`src/rtl/sparse_extract_ctrl_pkg.sv`:
```
// Shared KeyGen constants, FSM state encoding and derived masks for sparse extraction.
// Used by the extraction controller, its BRAM interface and the priority encoder.
package keygen_pkg;

    localparam int R         = 10163;
    localparam int G_DAT_DEP = 159;
    localparam int G_ADDR_W  = 8;
    localparam int G_DAT_W   = 64;
    localparam int OFFSET_W  = 6;
    localparam int H_ADDR_W  = 7;
    localparam int H_DAT_W   = G_ADDR_W + OFFSET_W;
    localparam int H_DAT_DEP = 67;

    localparam int LAST_WORD_BITS = R - (G_DAT_DEP - 1) * G_DAT_W;

    localparam logic [G_ADDR_W-1:0] LAST_ADDR = G_ADDR_W'(G_DAT_DEP - 1);
    localparam logic [H_ADDR_W-1:0] H_FULL    = H_ADDR_W'(H_DAT_DEP);

    // Bits of the last f word that lie beyond x^(r-1) are padding and must never be reported.
    localparam logic [G_DAT_W-1:0] LAST_WORD_MASK =
        {G_DAT_W{1'b1}} >> (G_DAT_W - LAST_WORD_BITS);

    typedef enum logic [2:0] {
        ST_IDLE = 3'd0,
        ST_RD   = 3'd1,
        ST_SCAN = 3'd2,
        ST_CLR  = 3'd3,
        ST_NEXT = 3'd4,
        ST_FIN  = 3'd5
    } state_t;

endpackage

```
`src/rtl/sparse_extract_ctrl_if.sv`:
```
// BRAM-side port bundle of the sparse extractor: f (dense, read/clear) and h (sparse, write).
// master = controller side, slave = memory side.
interface sparse_extract_ctrl_if;
    import keygen_pkg::*;

    logic [G_ADDR_W-1:0] f_addra;
    logic                f_wea;
    logic [G_DAT_W-1:0]  f_douta;
    logic [G_DAT_W-1:0]  f_dina;
    logic [H_ADDR_W-1:0] h_addra;
    logic                h_wea;
    logic [H_DAT_W-1:0]  h_douta;

    modport master (
        output f_addra, f_wea, f_douta, h_addra, h_wea, h_douta,
        input  f_dina
    );

    modport slave (
        input  f_addra, f_wea, f_douta, h_addra, h_wea, h_douta,
        output f_dina
    );

endinterface

```
`src/rtl/sparse_extract_ctrl_lsb_prio_enc64.sv`:
```
// Combinational priority encoder: index of the lowest set bit of a 64-bit word.
// valid is low when the word is zero (idx is then 0).
module lsb_prio_enc64 (
    input  logic [63:0] din,
    output logic [5:0]  idx,
    output logic        valid
);

    // Descending scan so the last hit, i.e. the lowest set bit, wins.
    always_comb begin
        idx   = '0;
        valid = 1'b0;
        for (int i = 63; i >= 0; i--) begin
            if (din[i]) begin
                idx   = 6'(i);
                valid = 1'b1;
            end
        end
    end

endmodule

```
`src/rtl/sparse_extract_ctrl.sv`:
```
// Dense-to-sparse converter: scans f word by word, writes each set-bit position to h in order.
// Optional build macro SPARSE_EXTRACT_CLEAR_EN zeroes every fully scanned f word.
module sparse_extract_ctrl
    import keygen_pkg::*;
(
    input  logic                  clk,
    input  logic                  rst,
    input  logic                  start,
    output logic                  done,
    output logic                  err,
    output logic [H_ADDR_W-1:0]   weight,
    output state_t                fsm_state,
    sparse_extract_ctrl_if.master mem
);

    // Control handshake: start is a one-cycle request accepted only in IDLE; each accepted
    // start produces exactly one done pulse unless reset intervenes. err/weight hold until next start.

    state_t              state, state_d;
    logic [1:0]          cnt, cnt_d;
    logic [G_DAT_W-1:0]  word, word_d;
    logic [G_ADDR_W-1:0] f_addra_q, f_addra_d;
    logic [H_ADDR_W-1:0] h_addra_q, h_addra_d;
    logic [H_DAT_W-1:0]  h_douta_q, h_douta_d;
    logic                h_wea_q, h_wea_d;
    logic [H_ADDR_W-1:0] weight_q, weight_d;
    logic                err_q, err_d;
    logic                done_q, done_d;
    logic [OFFSET_W-1:0] enc_idx;
    logic                enc_valid;

    lsb_prio_enc64 u_enc (
        .din   (word),
        .idx   (enc_idx),
        .valid (enc_valid)
    );

    always_ff @(posedge clk or posedge rst) begin
        if (rst) begin
            state     <= ST_IDLE;
            cnt       <= '0;
            word      <= '0;
            f_addra_q <= '0;
            h_addra_q <= '0;
            h_douta_q <= '0;
            h_wea_q   <= 1'b0;
            weight_q  <= '0;
            err_q     <= 1'b0;
            done_q    <= 1'b0;
        end else begin
            state     <= state_d;
            cnt       <= cnt_d;
            word      <= word_d;
            f_addra_q <= f_addra_d;
            h_addra_q <= h_addra_d;
            h_douta_q <= h_douta_d;
            h_wea_q   <= h_wea_d;
            weight_q  <= weight_d;
            err_q     <= err_d;
            done_q    <= done_d;
        end
    end

    always_comb begin
        state_d   = state;
        cnt_d     = cnt;
        word_d    = word;
        f_addra_d = f_addra_q;
        h_addra_d = h_addra_q;
        h_douta_d = h_douta_q;
        h_wea_d   = 1'b0;
        weight_d  = weight_q;
        err_d     = err_q;

        case (state)
            ST_IDLE: begin
                if (start) begin
                    err_d     = 1'b0;
                    weight_d  = '0;
                    f_addra_d = '0;
                    cnt_d     = '0;
                    state_d   = ST_RD;
                end
            end

            // Address is held three cycles to cover the two-cycle BRAM read latency.
            ST_RD: begin
                if (cnt == 2'd2) begin
                    cnt_d   = '0;
                    word_d  = (f_addra_q == LAST_ADDR) ? (mem.f_dina & LAST_WORD_MASK)
                                                       : mem.f_dina;
                    state_d = ST_SCAN;
                end else begin
                    cnt_d = cnt + 2'd1;
                end
            end

            ST_SCAN: begin
                if (!enc_valid) begin
`ifdef SPARSE_EXTRACT_CLEAR_EN
                    state_d = ST_CLR;
`else
                    state_d = ST_NEXT;
`endif
                end else if (weight_q == H_FULL) begin
                    err_d   = 1'b1;
                    state_d = ST_FIN;
                end else begin
                    h_wea_d   = 1'b1;
                    h_addra_d = weight_q;
                    h_douta_d = {f_addra_q, enc_idx};
                    word_d    = word & (word - G_DAT_W'(1));
                    weight_d  = weight_q + H_ADDR_W'(1);
                end
            end

            ST_CLR: begin
                state_d = ST_NEXT;
            end

            ST_NEXT: begin
                if (f_addra_q == LAST_ADDR) begin
                    state_d = ST_FIN;
                end else begin
                    f_addra_d = f_addra_q + G_ADDR_W'(1);
                    cnt_d     = '0;
                    state_d   = ST_RD;
                end
            end

            ST_FIN: begin
                state_d = ST_IDLE;
            end

            default: begin
                state_d = ST_IDLE;
            end
        endcase

        done_d = (state_d == ST_FIN);
    end

`ifdef SPARSE_EXTRACT_CLEAR_EN
    logic f_wea_q;

    // The clear write is registered so it lands during the CLR cycle with f_addra unchanged.
    always_ff @(posedge clk or posedge rst) begin
        if (rst) begin
            f_wea_q <= 1'b0;
        end else begin
            f_wea_q <= (state_d == ST_CLR);
        end
    end

    assign mem.f_wea = f_wea_q;
`else
    assign mem.f_wea = 1'b0;
`endif

    assign mem.f_douta = '0;
    assign mem.f_addra = f_addra_q;
    assign mem.h_addra = h_addra_q;
    assign mem.h_douta = h_douta_q;
    assign mem.h_wea   = h_wea_q;
    assign done        = done_q;
    assign err         = err_q;
    assign weight      = weight_q;
    assign fsm_state   = state;

endmodule

```
`src/flat_wrapper.sv`:
```
// flat-port wrapper written by rule: the top's interface ports become plain ports
module sparse_extract_ctrl_flat import keygen_pkg::*;
  (clk, rst, start, done, err, weight, fsm_state, mem_f_addra, mem_f_wea, mem_f_douta, mem_h_addra, mem_h_wea, mem_h_douta, mem_f_dina);
  sparse_extract_ctrl_if mem_i ();
  input  logic clk;
  input  logic rst;
  input  logic start;
  output logic done;
  output logic err;
  output logic [H_ADDR_W-1:0] weight;
  output state_t fsm_state;
  output wire logic [$bits(mem_i.f_addra)-1:0] mem_f_addra;
  output wire logic [$bits(mem_i.f_wea)-1:0] mem_f_wea;
  output wire logic [$bits(mem_i.f_douta)-1:0] mem_f_douta;
  output wire logic [$bits(mem_i.h_addra)-1:0] mem_h_addra;
  output wire logic [$bits(mem_i.h_wea)-1:0] mem_h_wea;
  output wire logic [$bits(mem_i.h_douta)-1:0] mem_h_douta;
  input wire logic [$bits(mem_i.f_dina)-1:0] mem_f_dina;
  assign mem_f_addra = mem_i.f_addra;
  assign mem_f_wea = mem_i.f_wea;
  assign mem_f_douta = mem_i.f_douta;
  assign mem_h_addra = mem_i.h_addra;
  assign mem_h_wea = mem_i.h_wea;
  assign mem_h_douta = mem_i.h_douta;
  assign mem_i.f_dina = mem_f_dina;
  sparse_extract_ctrl u_core (.clk(clk), .rst(rst), .start(start), .done(done), .err(err), .weight(weight), .fsm_state(fsm_state), .mem(mem_i));
endmodule
```
`config.mk`:
```
export PLATFORM = ihp-sg13g2
export DESIGN_NAME = sparse_extract_ctrl_flat
export DESIGN_NICKNAME = d
export VERILOG_FILES = /design/src/rtl/sparse_extract_ctrl_pkg.sv /design/src/rtl/sparse_extract_ctrl_if.sv /design/src/rtl/sparse_extract_ctrl_lsb_prio_enc64.sv /design/src/rtl/sparse_extract_ctrl.sv /design/src/flat_wrapper.sv
export SDC_FILE = /design/constraint.sdc
export NUM_CORES = 1
export LEC_CHECK = 0
export BUFFER_PORTS_ARGS = -buffer_cell sg13g2_buf_2
export CAP_MARGIN = 40
export CORE_UTILIZATION = 55
export CTS_BUF_LIST = sg13g2_buf_4 sg13g2_buf_8 sg13g2_buf_16
export CTS_CLUSTER_DIAMETER = 60
export DETAILED_ROUTE_END_ITERATION = 8
export GPL_TIMING_DRIVEN = 0
export PLACE_DENSITY = 0.82
export REMOVE_ABC_BUFFERS = 1
export SYNTH_ARGS = -nofsm -noshare
export SYNTH_HDL_FRONTEND = slang
export SYNTH_HIERARCHICAL = 1
export SYNTH_SLANG_ARGS = --single-unit
export TNS_END_PERCENT = 100
```
`constraint.sdc`:
```
create_clock -name clk -period 3.27 [get_ports clk]
set_input_delay 0.4905 -clock clk [delete_from_list [all_inputs] [get_ports clk]]
set_output_delay 0.4905 -clock clk [all_outputs]
set_load 0.01 [all_outputs]
```
==> results of run 1 <==
-- cell usage after synthesis (4+ instances only) --
cell / count
nor2_1: 55
nor3_2: 4
nor2b_1: 4
or2_1: 11
or3_1: 9
o21ai_1: 94
a21oi_1: 41
or4_1: 8
a22oi_1: 40
buf_1: 82
xor2_1: 7
inv_1: 45
nand3b_1: 4
nor4_2: 23
nand3_1: 29
nand4_1: 7
buf_4: 9
nand2_1: 80
dfrbpq_1: 108
nor4_1: 28
a221oi_1: 5
and3_1: 5
nor3_1: 31
mux2_1: 19
nand2b_1: 12
and2_1: 12
buf_2: 14
-- stage by stage --
stage	hold WS [ns]	TNS (ns)	total power, mW
finish	0.286	0	5.80
floorplan	0.273	0	4.00
detailed placement	0.284	0	4.65
global route	0.300	0	6.11
CTS	0.289	0	5.78
global placement	0.275	-33.07	4.54
-- worst max-delay path by stage --
stage                        startpoint              end
finish                  u_core/word[36]  u_core/word[19]
global route            u_core/word[36]  u_core/word[19]
CTS                     u_core/word[36]  u_core/word[19]
detailed placement      u_core/word[36]  u_core/word[19]
global placement    u_core/fsm_state[2]  u_core/word[34]
floorplan               u_core/word[39]  u_core/word[34]
-- area by class of cell --
| cell class | count | area (µm²) |
|---|---|---|
| clock inverters | 4 | 21.8 |
| tie cells | 65 | 472 |
| inverters | 45 | 245 |
| flip-flops and latches | 108 | 5290 |
| clock buffers | 17 | 749 |
| multi-input cells | 538 | 5480 |
| fillers | 1032 | 7230 |
| repair buffers | 185 | 1540 |
-- registers in the layout, indices dropped and copies added (netlist names) --
register and flops:
u_core/mem.h_addra 7, u_core/fsm_state 3, u_core/weight 7, u_core/mem.h_wea 1
u_core/word 64, u_core/done 1, u_core/mem.f_addra 8, u_core/err 1
u_core/cnt 2, u_core/mem.h_douta 14
-- critical path, cell delays in order, from the launching register on --
cell and delay, ns:
dfrbpq_1 0.19, buf_1 0.15, nor4_1 0.25, nand2_1 0.13
nor2_1 0.11, nor2b_2 0.14, nand2_1 0.09, nand2b_1 0.07
nor2_1 0.06, buf_1 0.16, a21oi_1 0.11, buf_1 0.16
buf_1 0.21, buf_1 0.17, buf_1 0.19, a22oi_1 0.11
o21ai_1 0.06
-- logic make-up after synthesis --
group           share of synthesized area
mux                                0.0290
simple gates                        0.274
flops                               0.445
xor+xnor                           0.0122
buf+inv                            0.0942
compound gates                      0.145
other cells                      0.000610
-- cell usage in the layout (no fill, tap or decap) --
cell type and instances:
buf_2 108, dfrbpq_1 108, o21ai_1 94, nand2_1 80, buf_1 77, tielo 65
nor2_1 55, inv_1 49, a21oi_1 41, a22oi_1 40, nor3_1 31, nand3_1 29
nor4_1 28, nor4_2 23, mux2_1 19, buf_16 16, and2_1 12, nand2b_1 12
or2_1 11, or3_1 9, or4_1 8, nand4_1 7, xor2_1 7, and3_1 5
a221oi_1 5, nor2b_1 4, nor3_2 4, nand3b_1 4, and4_1 3, xnor2_1 3
nor2b_2 2, buf_8 1, nor2_2 1, or2_2 1
-- layer usage --
| layer | up-vias | GRT usage | part of all wire |
|---|---|---|---|
| Metal5 | - | 0 | 0 |
| Metal1 | 3104 | - | - |
| Metal4 | 0 | 0.00149 | 0.038 |
| Metal3 | 214 | 0.175 | 0.47 |
| Metal2 | 2846 | 0.268 | 0.50 |
-- power by group --
part           total [mW]  internal (mW)  switching, mW
Clock                1.11          0.736          0.377
Combinational        1.85          0.769           1.08
Sequential           2.83           2.45          0.387
==> out/metrics.yaml, run 1 <==
route:
  drtIter0Drc: 411
  wl_metal4_mm: 1.03
  via_per_inst: 6.41
  wl_mm: 26.9
  drt-metal2-wl_mm: 13.4
  routedWlPerCell_um: 28.0
  drc: 0
  drtPass1Iterations: 5
  antenna_left: 0
  vias: 6164
  route.metal3.wl_mm: 12.6
critical_path:
  worstPathRequired_ns: 3.44
  crit_type: "reg2reg"
  arrival_ns: 2.67
  reg2reg_slack_ns: 0.76
  start_kind: "flip-flop"
  crit_fanout: 8
  endpoint_kind: "flip-flop"
  r2r-end: "u_core/word[19]"
  regToRegStartpoint: "u_core/word[36]"
  r2r_cells: 16
yosys:
  synthFlopType: "dfrbpq_1"
  synthTopCellsByArea: "dfrbpq_1 (44%), o21ai_1 (7.2%), buf_1 (5.0%)"
  seq_area_frac_synth: 0.445
  synth_top_area_cell: "dfrbpq_1"
  syn_avg_cell_area_um2: 14.9
  ys_warn_count: 5
  syn_inst: 798
  synth_area_um2: 11900
  yosys.area.top_type_share: 0.445
  synthDistinctLibCells: 34
  ys_ff_latch: 108
clocking:
  clk_latency_ns: 0.30
  cts_max_level: 4
  cts_made_buffers: 17
  hold_buffers: 0
  cts.clk_slew.worst_paths_ns: 0.03
  cts_max_path_buffers: 2
  cts-root-buf: "buf_8"
  cts_tree: "done"
  cts.sinks: 108
  post_cts_resized: 0
  post_cts.repair.setup_buffers: 0
job:
  drv_cap: 0
floorplan:
  die_x_um: 182
  start_util: 0.566
  die_h_um: 182
  rows: 38
  taps: 0
  core_area_um2: 21000
  ioPinCount: 174
  design.die.area_um2: 33200
run_status:
  violations: "max-fanout violations"
  run_status: "complete, but fails checks"
timing:
  rsz0062_at_grt: "no"
  fin_skew_ns: 0.00698
  worst_pin_slew_ns: 0.336
  fmax_mhz: 399
  hold_violations: 0
  min_period_over_period: 0.767
  slew_headroom: 0.866
  slew_viol_final: 0
  setup-violations-final: 0
  post-route-min-period_ns: 2.51
  drv_fanout: 1
  fin_ws_ns: 0.761
pwr:
  powerDensity_nw_per_um2: 420
  ir_drop_uv: 8210
  leakagePower_nw: 533
global_routing:
  grt_pass1_vias: 6075
  grt_max_degree: 17
  grt.total_usage: 0.109
  overflow: 0
  antenna_found_initial: 0
  grt_pass1_wl_mm: 41.8
finish:
  postLayoutCellArea_um2: 13800
  drive_gt1_frac: 0.162
  finalNonFillerCells: 962
  diodes: 0
  syn2layout_area_growth_pct: 15.9
  final_util: 0.656
  final_nets: 1027
worst_hold_path:
  holdPathStages: 2
  min_path_type: "reg2reg"
  min_to: "u_core/mem.h_douta[6]"
  holdCritStartpoint: "u_core/mem.h_douta[6]"
place:
  place_hpwl_mm: 21.0
  dp.cells: 941
  dp_slack_ns: 0.804
  numPortBuffers: 108
  gp_congestion: 0.584
  placed_area_um2: 13000
(Power assumes the default switching activity.)
==> inputs of run 2 (changes only) <==
==> constraint.sdc (replaced) <==
create_clock -name clk -period 2.5 [get_ports clk]
set_input_delay 0.375 -clock clk [delete_from_list [all_inputs] [get_ports clk]]
set_output_delay 0.375 -clock clk [all_outputs]
set_load 0.01 [all_outputs]
==> out/metrics.yaml, run 2 (synthesized netlist as in run 1, its figures left out) <==
global_routing:
  antenna_found_initial: 0  # unchanged
  grt_pass1_wl_mm: 41.8  # unchanged
  grt.total_usage: 0.109  # unchanged
  grt_max_degree: 17  # unchanged
  grt_pass1_vias: 6074  # was 6075
  overflow: 0  # unchanged
route:
  drtPass1Iterations: 4  # was 5
  wl_mm: 27.0  # was 26.9 mm
  routedWlPerCell_um: 28.0  # about the same
  antenna_left: 0  # unchanged
  drc: 0  # unchanged
  drt-metal2-wl_mm: 13.4  # about the same
  wl_metal4_mm: 1.03  # about the same
  vias: 6217  # was 6164
  drtIter0Drc: 445  # was 411
  via_per_inst: 6.44  # was 6.41
  route.metal3.wl_mm: 12.5  # was 12.6 mm
floorplan:
  die_h_um: 182  # unchanged
  ioPinCount: 174  # unchanged
  core_area_um2: 21000  # unchanged
  rows: 38  # unchanged
  die_x_um: 182  # unchanged
  design.die.area_um2: 33200  # unchanged
  taps: 0  # unchanged
  start_util: 0.566  # unchanged
critical_path:
  worst-path-stages: 14  # was 16
  crit_type: "reg2reg"  # unchanged
  r2r-end: "u_core/word[45]"  # was u_core/word[19]
  regToRegStartpoint: "u_core/word[28]"  # was u_core/word[36]
  reg2reg_slack_ns: 0.22  # was 0.76 ns
  endpoint_kind: "flip-flop"  # unchanged
  critical-path-top-delay-family: "simple AND/OR/NAND/NOR gates"  # was buffers and inverters
  start_kind: "flip-flop"  # unchanged
  arrival_ns: 2.44  # was 2.67 ns
  crit_fanout: 8  # unchanged
  slowest_delay_ns: 0.24  # was 0.25 ns
  cp-endpoint: "u_core/word[45]"  # was u_core/word[19]
  r2r_cells: 14  # was 16
  crit_top_cell: "buf_1"  # unchanged
  startpoint: "u_core/word[28]"  # was u_core/word[36]
  path_buf_inv: 5  # was 6
  worstPathRequired_ns: 2.65  # was 3.44 ns
  path_cells: "buf_1 -> nor4_2 -> nand4_1 -> nor3_2 -> nand2_1 -> nand2b_1 -> nor2_1 -> buf_1 -> a21oi_1 -> buf_2 -> buf_1 -> buf_1 -> nor4_1 -> a221oi_1"  # was buf_1 -> nor4_1 -> nand2_1 -> nor2_1 -> nor2b_2 -> nand2_1 -> nand2b_1 -> nor2_1 -> buf_1 -> a21oi_1 -> buf_1 -> buf_1 -> buf_1 -> buf_1 -> a22oi_1 -> o21ai_1
  worst_path_max_delay_cell: "nor4_2"  # was nor4_1
timing:
  hold_ws_ns: 0.233  # was 0.286 ns
  min_period_over_period: 0.913  # was 0.767
  hold_violations: 0  # unchanged
  slew_viol_final: 0  # unchanged
  drv_fanout: 1  # unchanged
  fin_skew_ns: 0.00604  # was 0.00698 ns
  post-route-min-period_ns: 2.28  # was 2.51 ns
  setup-violations-final: 0  # unchanged
  fmax_mhz: 438  # was 399 MHz
  slew_headroom: 0.870  # was 0.866
  worst_pin_slew_ns: 0.326  # was 0.336 ns
  rsz0062_at_grt: "no"  # unchanged
place:
  place_hpwl_mm: 21.0  # unchanged
  numPortBuffers: 108  # unchanged
  placed_area_um2: 13000  # unchanged
  gp_congestion: 0.584  # unchanged
  dp.cells: 941  # unchanged
finish:
  final_cell_mix: "buf_2 (111), dfrbpq_1 (108), o21ai_1 (94)"  # was buf_2 (108), dfrbpq_1 (108), o21ai_1 (94)
  largest_reg_flops: 64  # unchanged
  final_util: 0.659  # was 0.656
  finalNonFillerCells: 966  # was 962
  final_common_cell: "buf_2"
  diodes: 0  # unchanged
  postLayoutCellArea_um2: 13900  # was 13800 µm²
  final_nets: 1031  # was 1027
  syn2layout_area_growth_pct: 16.5  # was 15.9%
  drive_gt1_frac: 0.168  # was 0.162
  top_register: "u_core/word"  # unchanged
  fillers: 1028  # was 1032
clocking:
  cts-root-buf: "buf_8"  # unchanged
  hold_buffers: 0  # unchanged
  cts_tree: "done"  # unchanged
  cts_max_level: 4  # unchanged
  cts_max_path_buffers: 2  # unchanged
  cts.sinks: 108  # unchanged
  cts_made_buffers: 17  # unchanged
  clk_latency_ns: 0.30  # about the same
  cts.clk_slew.worst_paths_ns: 0.03  # about the same
pwr:
  leakagePower_nw: 529  # was 533 nW
  ir_drop_uv: 10700  # was 8210 µV
  powerDensity_nw_per_um2: 549  # was 420 nW/µm²
  report.power.total_mw: 7.62  # was 5.80 mW
job:
  drv_cap: 0  # unchanged
run_status:
  violations: "max-fanout violations"  # unchanged
  run_status: "complete, but fails checks"  # unchanged
worst_hold_path:
  min_path_type: "in2reg"  # was reg2reg
==> run 2: changes by cell type in the layout (fill, tap and decap cells not counted), sizes merged <==
cell  before  now
buf      202  206
==> run 2: worst min-delay path by stage <==
stage | from | to | slack, ns | depth (start not counted)
after CTS | mem_f_dina[54] | u_core/word[54] | 0.21 | 3
after floorplan | u_core/cnt[1] | u_core/cnt[1] | 0.27 | 2
after global routing | mem_f_dina[54] | u_core/word[54] | 0.21 | 3
after global placement | u_core/mem.h_douta[6] | u_core/mem.h_douta[6] | 0.27 | 2
final | mem_f_dina[54] | u_core/word[54] | 0.23 | 3
after detailed placement | u_core/err | u_core/err | 0.28 | 2
==> run 2: stage by stage <==
step / setup slack [ns] / setup TNS (ns)
global placement: -1.38 / -149.48
detailed placement: 0.0344 / 0
finish: 0.217 / 0
floorplan: -0.240 / -10.87
global route: 0.0221 / 0
CTS: 0.0656 / 0
==> run 2: metal layers <==
| metal | global-route usage | share of wire |
|---|---|---|
| Metal5 | 0 | 0.0021 |
| Metal4 | 0.00149 | 0.038 |
| Metal3 | 0.175 | 0.46 |
| Metal2 | 0.268 | 0.50 |
==> run 2: timing repair <==
action | CTS | global route
gates resized for setup | 1 | 6
pin swaps | 0 | 3
endpoints found under the setup margin | 1 | 26
setup buffers | 0 | 4
==> run 2: area by class of cell <==
class                           instances  area (µm²)  area share
Clock buffer                           17         749      0.0541
Inverter                               45         245      0.0177
Timing Repair Buffer                  189        1580       0.114
Tie cell                               65         472      0.0340
Sequential cell                       108        5290       0.382
Clock inverter                          4        21.8     0.00157
Multi-Input combinational cell        538        5500       0.397
==> run 2: tightest hold or removal path, stage by stage <==
cell     delay [ns]
buf_2          0.06
nand2_1        0.03
o21ai_1        0.04
==> run 2: power by group <==
part | internal (mW) | switching [mW]
sequential | 3.20 | 0.509
combinational | 1.03 | 1.42
clock | 0.963 | 0.494
==> inputs of run 3 (changes only) <==
--- a/config.mk
+++ b/config.mk
@@ -12,10 +12,9 @@
 export CTS_CLUSTER_DIAMETER = 60
 export DETAILED_ROUTE_END_ITERATION = 8
 export GPL_TIMING_DRIVEN = 0
-export PLACE_DENSITY = 0.82
+export PLACE_DENSITY = 0.83
 export REMOVE_ABC_BUFFERS = 1
 export SYNTH_ARGS = -nofsm -noshare
 export SYNTH_HDL_FRONTEND = slang
-export SYNTH_HIERARCHICAL = 1
 export SYNTH_SLANG_ARGS = --single-unit
 export TNS_END_PERCENT = 100
==> out/metrics.yaml, run 3 <==
critical_path:
  start_kind: "flip-flop"  # unchanged
  reg2reg_slack_ns: 0.15  # was 0.22 ns
  crit_type: "reg2reg"  # unchanged
  endpoint_kind: "flip-flop"  # unchanged
  crit_fanout: 8  # unchanged
  worstPathRequired_ns: 2.66  # was 2.65 ns
  arrival_ns: 2.51  # was 2.44 ns
floorplan:
  ioPinCount: 174  # unchanged
  core_area_um2: 19900  # was 21000 µm²
  die_x_um: 178  # was 182 µm
  design.die.area_um2: 31700  # was 33200 µm²
  die_h_um: 178  # was 182 µm
  taps: 0  # unchanged
  start_util: 0.565  # was 0.566
  rows: 37  # was 38
finish:
  postLayoutCellArea_um2: 13100  # was 13900 µm²
  diodes: 0  # unchanged
  largest_reg_flops: 64  # unchanged
  final_cell_mix: "buf_2 (110), dfrbpq_1 (108), nand2_1 (101)"  # was buf_2 (111), dfrbpq_1 (108), o21ai_1 (94)
  fillers: 985  # was 1028
  top_register: "u_core.word"  # was u_core/word
  final_nets: 977  # was 1031
  syn2layout_area_growth_pct: 15.9  # was 16.5%
  final_util: 0.655  # was 0.659
  drive_gt1_frac: 0.163  # was 0.168
  final_common_cell: "buf_2"  # unchanged
run_status:
  violations: "max-fanout violations"  # unchanged
  run_status: "complete, but fails checks"  # unchanged
route:
  wl_metal4_mm: 1.42  # was 1.03 mm
  wl_mm: 24.4  # was 27.0 mm
  drtIter0Drc: 410  # was 445
  antenna_left: 0  # unchanged
  drtPass1Iterations: 5  # was 4
  routedWlPerCell_um: 26.7  # was 28.0 µm
  vias: 5652  # was 6217
  drt-metal2-wl_mm: 12.2  # was 13.4 mm
  drc: 0  # unchanged
  via_per_inst: 6.20  # was 6.44
  route.metal3.wl_mm: 10.7  # was 12.5 mm
timing:
  worst_pin_slew_ns: 0.529  # was 0.326 ns
  fin_skew_ns: 0.00418  # was 0.00604 ns
  rsz0062_at_grt: "yes"  # was no
  fmax_mhz: 426  # was 438 MHz
  slew_headroom: 0.789  # was 0.870
  setup-violations-final: 0  # unchanged
  min_period_over_period: 0.939  # was 0.913
  hold_violations: 0  # unchanged
  drv_fanout: 1  # unchanged
  slew_viol_final: 0  # unchanged
  post-route-min-period_ns: 2.35  # was 2.28 ns
clocking:
  cts_tree: "done"  # unchanged
  cts_max_path_buffers: 2  # unchanged
  clk_latency_ns: 0.30  # about the same
  cts-root-buf: "buf_8"  # unchanged
  cts.clk_slew.worst_paths_ns: 0.03  # about the same
  cts_made_buffers: 17  # unchanged
  hold_buffers: 0  # unchanged
  cts_max_level: 4  # unchanged
  cts.sinks: 108  # unchanged
yosys:
  yosys.area.top_type_share: 0.469  # was 0.445
  syn_avg_cell_area_um2: 14.8  # was 14.9 µm²
  yosys-top-cells-count: "dfrbpq_1 (108), nand2_1 (101), buf_1 (91)"  # was dfrbpq_1 (108), o21ai_1 (94), buf_1 (82)
  yosysMostFrequentCell: "dfrbpq_1"  # unchanged
  ys_warn_count: 1  # was 5
  syn_inst: 764  # was 798
  synthTopCellsByArea: "dfrbpq_1 (47%), o21ai_1 (7.2%), nand2_1 (6.5%)"  # was dfrbpq_1 (44%), o21ai_1 (7.2%), buf_1 (5.0%)
  synthDistinctLibCells: 35  # was 34
  synth_area_um2: 11300  # was 11900 µm²
  synth_top_area_cell: "dfrbpq_1"  # unchanged
  ys_ff_latch: 108  # unchanged
  seq_area_frac_synth: 0.469  # was 0.445
  synthFlopType: "dfrbpq_1"  # unchanged
global_routing:
  overflow: 0  # unchanged
  grt.total_usage: 0.101  # was 0.109
  antenna_found_initial: 0  # unchanged
  grt_max_degree: 17  # unchanged
  grt_pass1_vias: 5517  # was 6074
  grt_pass1_wl_mm: 37.0  # was 41.8 mm
job:
  drv_cap: 0  # unchanged
pwr:
  switchingPower_mw: 1.98  # was 2.42 mW
  p_seq_frac: 0.544  # was 0.487
  swShare: 0.284  # was 0.318
  pwr-share-comb: 0.248  # was 0.322
  clock_power_share: 0.208  # was 0.191
  ir_drop_uv: 11700  # was 10700 µV
  leakagePower_nw: 509  # was 529 nW
  internal_power_mw: 5.00  # was 5.19 mW
  powerDensity_nw_per_um2: 535  # was 549 nW/µm²
worst_hold_path:
  min_path_type: "in2reg"  # unchanged
place:
  placed_area_um2: 12200  # was 13000 µm²
  numPortBuffers: 108  # unchanged
  place_hpwl_mm: 18.8  # was 21.0 mm
  gp_congestion: 0.570  # was 0.584
-- run 3: changes by cell type after synthesis, sizes merged, moves of 6 or more --
cell,delta
nor3,-15
or3,-6
nor4,-24
nor2,+14
a22oi,-20
and2,+6
nand2,+23
or4,-6
a221oi,+9
nand3,-6
-- run 3: cells by family after synthesis --
kind of cell,share of synthesized area
simple gates,0.249
compound gates,0.149
buf+inv,0.103
flops,0.469
mux,0.0241
xor+xnor,0.00386
other cells,0.000644
-- run 3: worst paths after layout --
kind                                    endpoint  cells past startpoint       startpoint
worst max-delay path             u_core.word[23]                     12  u_core.word[28]
worst min-delay path             u_core.word[33]                      3   mem_f_dina[33]
worst max register to register   u_core.word[23]                     12  u_core.word[28]
worst min register to register        u_core.err                      2       u_core.err
max in group asynchronous       u_core.weight[4]                      6              rst
min in group asynchronous         u_core.word[7]                      3              rst
-- run 3: worst max-delay path: stages (launching register included) --
cell,delay (ns)
dfrbpq_1,0.26
nor4_2,0.25
nand4_1,0.21
or4_1,0.28
o21ai_1,0.13
buf_2,0.18
buf_4,0.17
inv_8,0.04
buf_1,0.16
buf_2,0.18
nor2_2,0.17
nor3_2,0.10
a22oi_1,0.09
-- run 3: repair_timing --
| action | 4_1_cts | 5_1_grt |
|---|---|---|
| gates resized for setup | 2 | 3 |
| setup buffers | 2 | 13 |
| pin swaps | 2 | 9 |
| endpoints found under the setup margin | 25 | 25 |
| cloned | 0 | 0 |
-- run 3: layer usage --
metal   global-route usage  share of wire  vias up
Metal5                   0         0.0011        -
Metal4             0.00414          0.058        3
Metal3               0.160           0.44      232
Metal2               0.251           0.50     2541
Metal1                   -              -     2876
-- run 3: through the flow --
step	setup slack, ns	hold WS [ns]	total power [mW]	setup TNS, ns	instances
finish	0.152	0.238	6.99	0	912
detailed placement	-0.174	0.278	5.46	-1.81	876
CTS	0.0198	0.226	6.93	0	899
floorplan	0.0362	0.284	4.85	0	720
global placement	-0.881	0.271	5.39	-118.65	828
global route	-0.00849	0.221	7.34	-0.00957	912
-- run 3: cell type report --
cell class | instances | area [µm²] | share of cell area
inverter | 47 | 269 | 0.0206
clock buffer | 17 | 749 | 0.0574
timing repair buffer | 171 | 1450 | 0.111
multi-input combinational | 500 | 4810 | 0.368
sequential | 108 | 5290 | 0.405
tie | 65 | 472 | 0.0361
clock inverter | 4 | 21.8 | 0.00167
-- run 3: power groups by stage --
stage	logic (mW)	clock network [mW]	registers [mW]
after floorplan	1.13	0	3.72
final	1.73	1.46	3.80
after global routing	1.93	1.53	3.87
after CTS	1.68	1.47	3.79
after detailed placement	1.66	0	3.80
after global placement	1.57	0	3.82
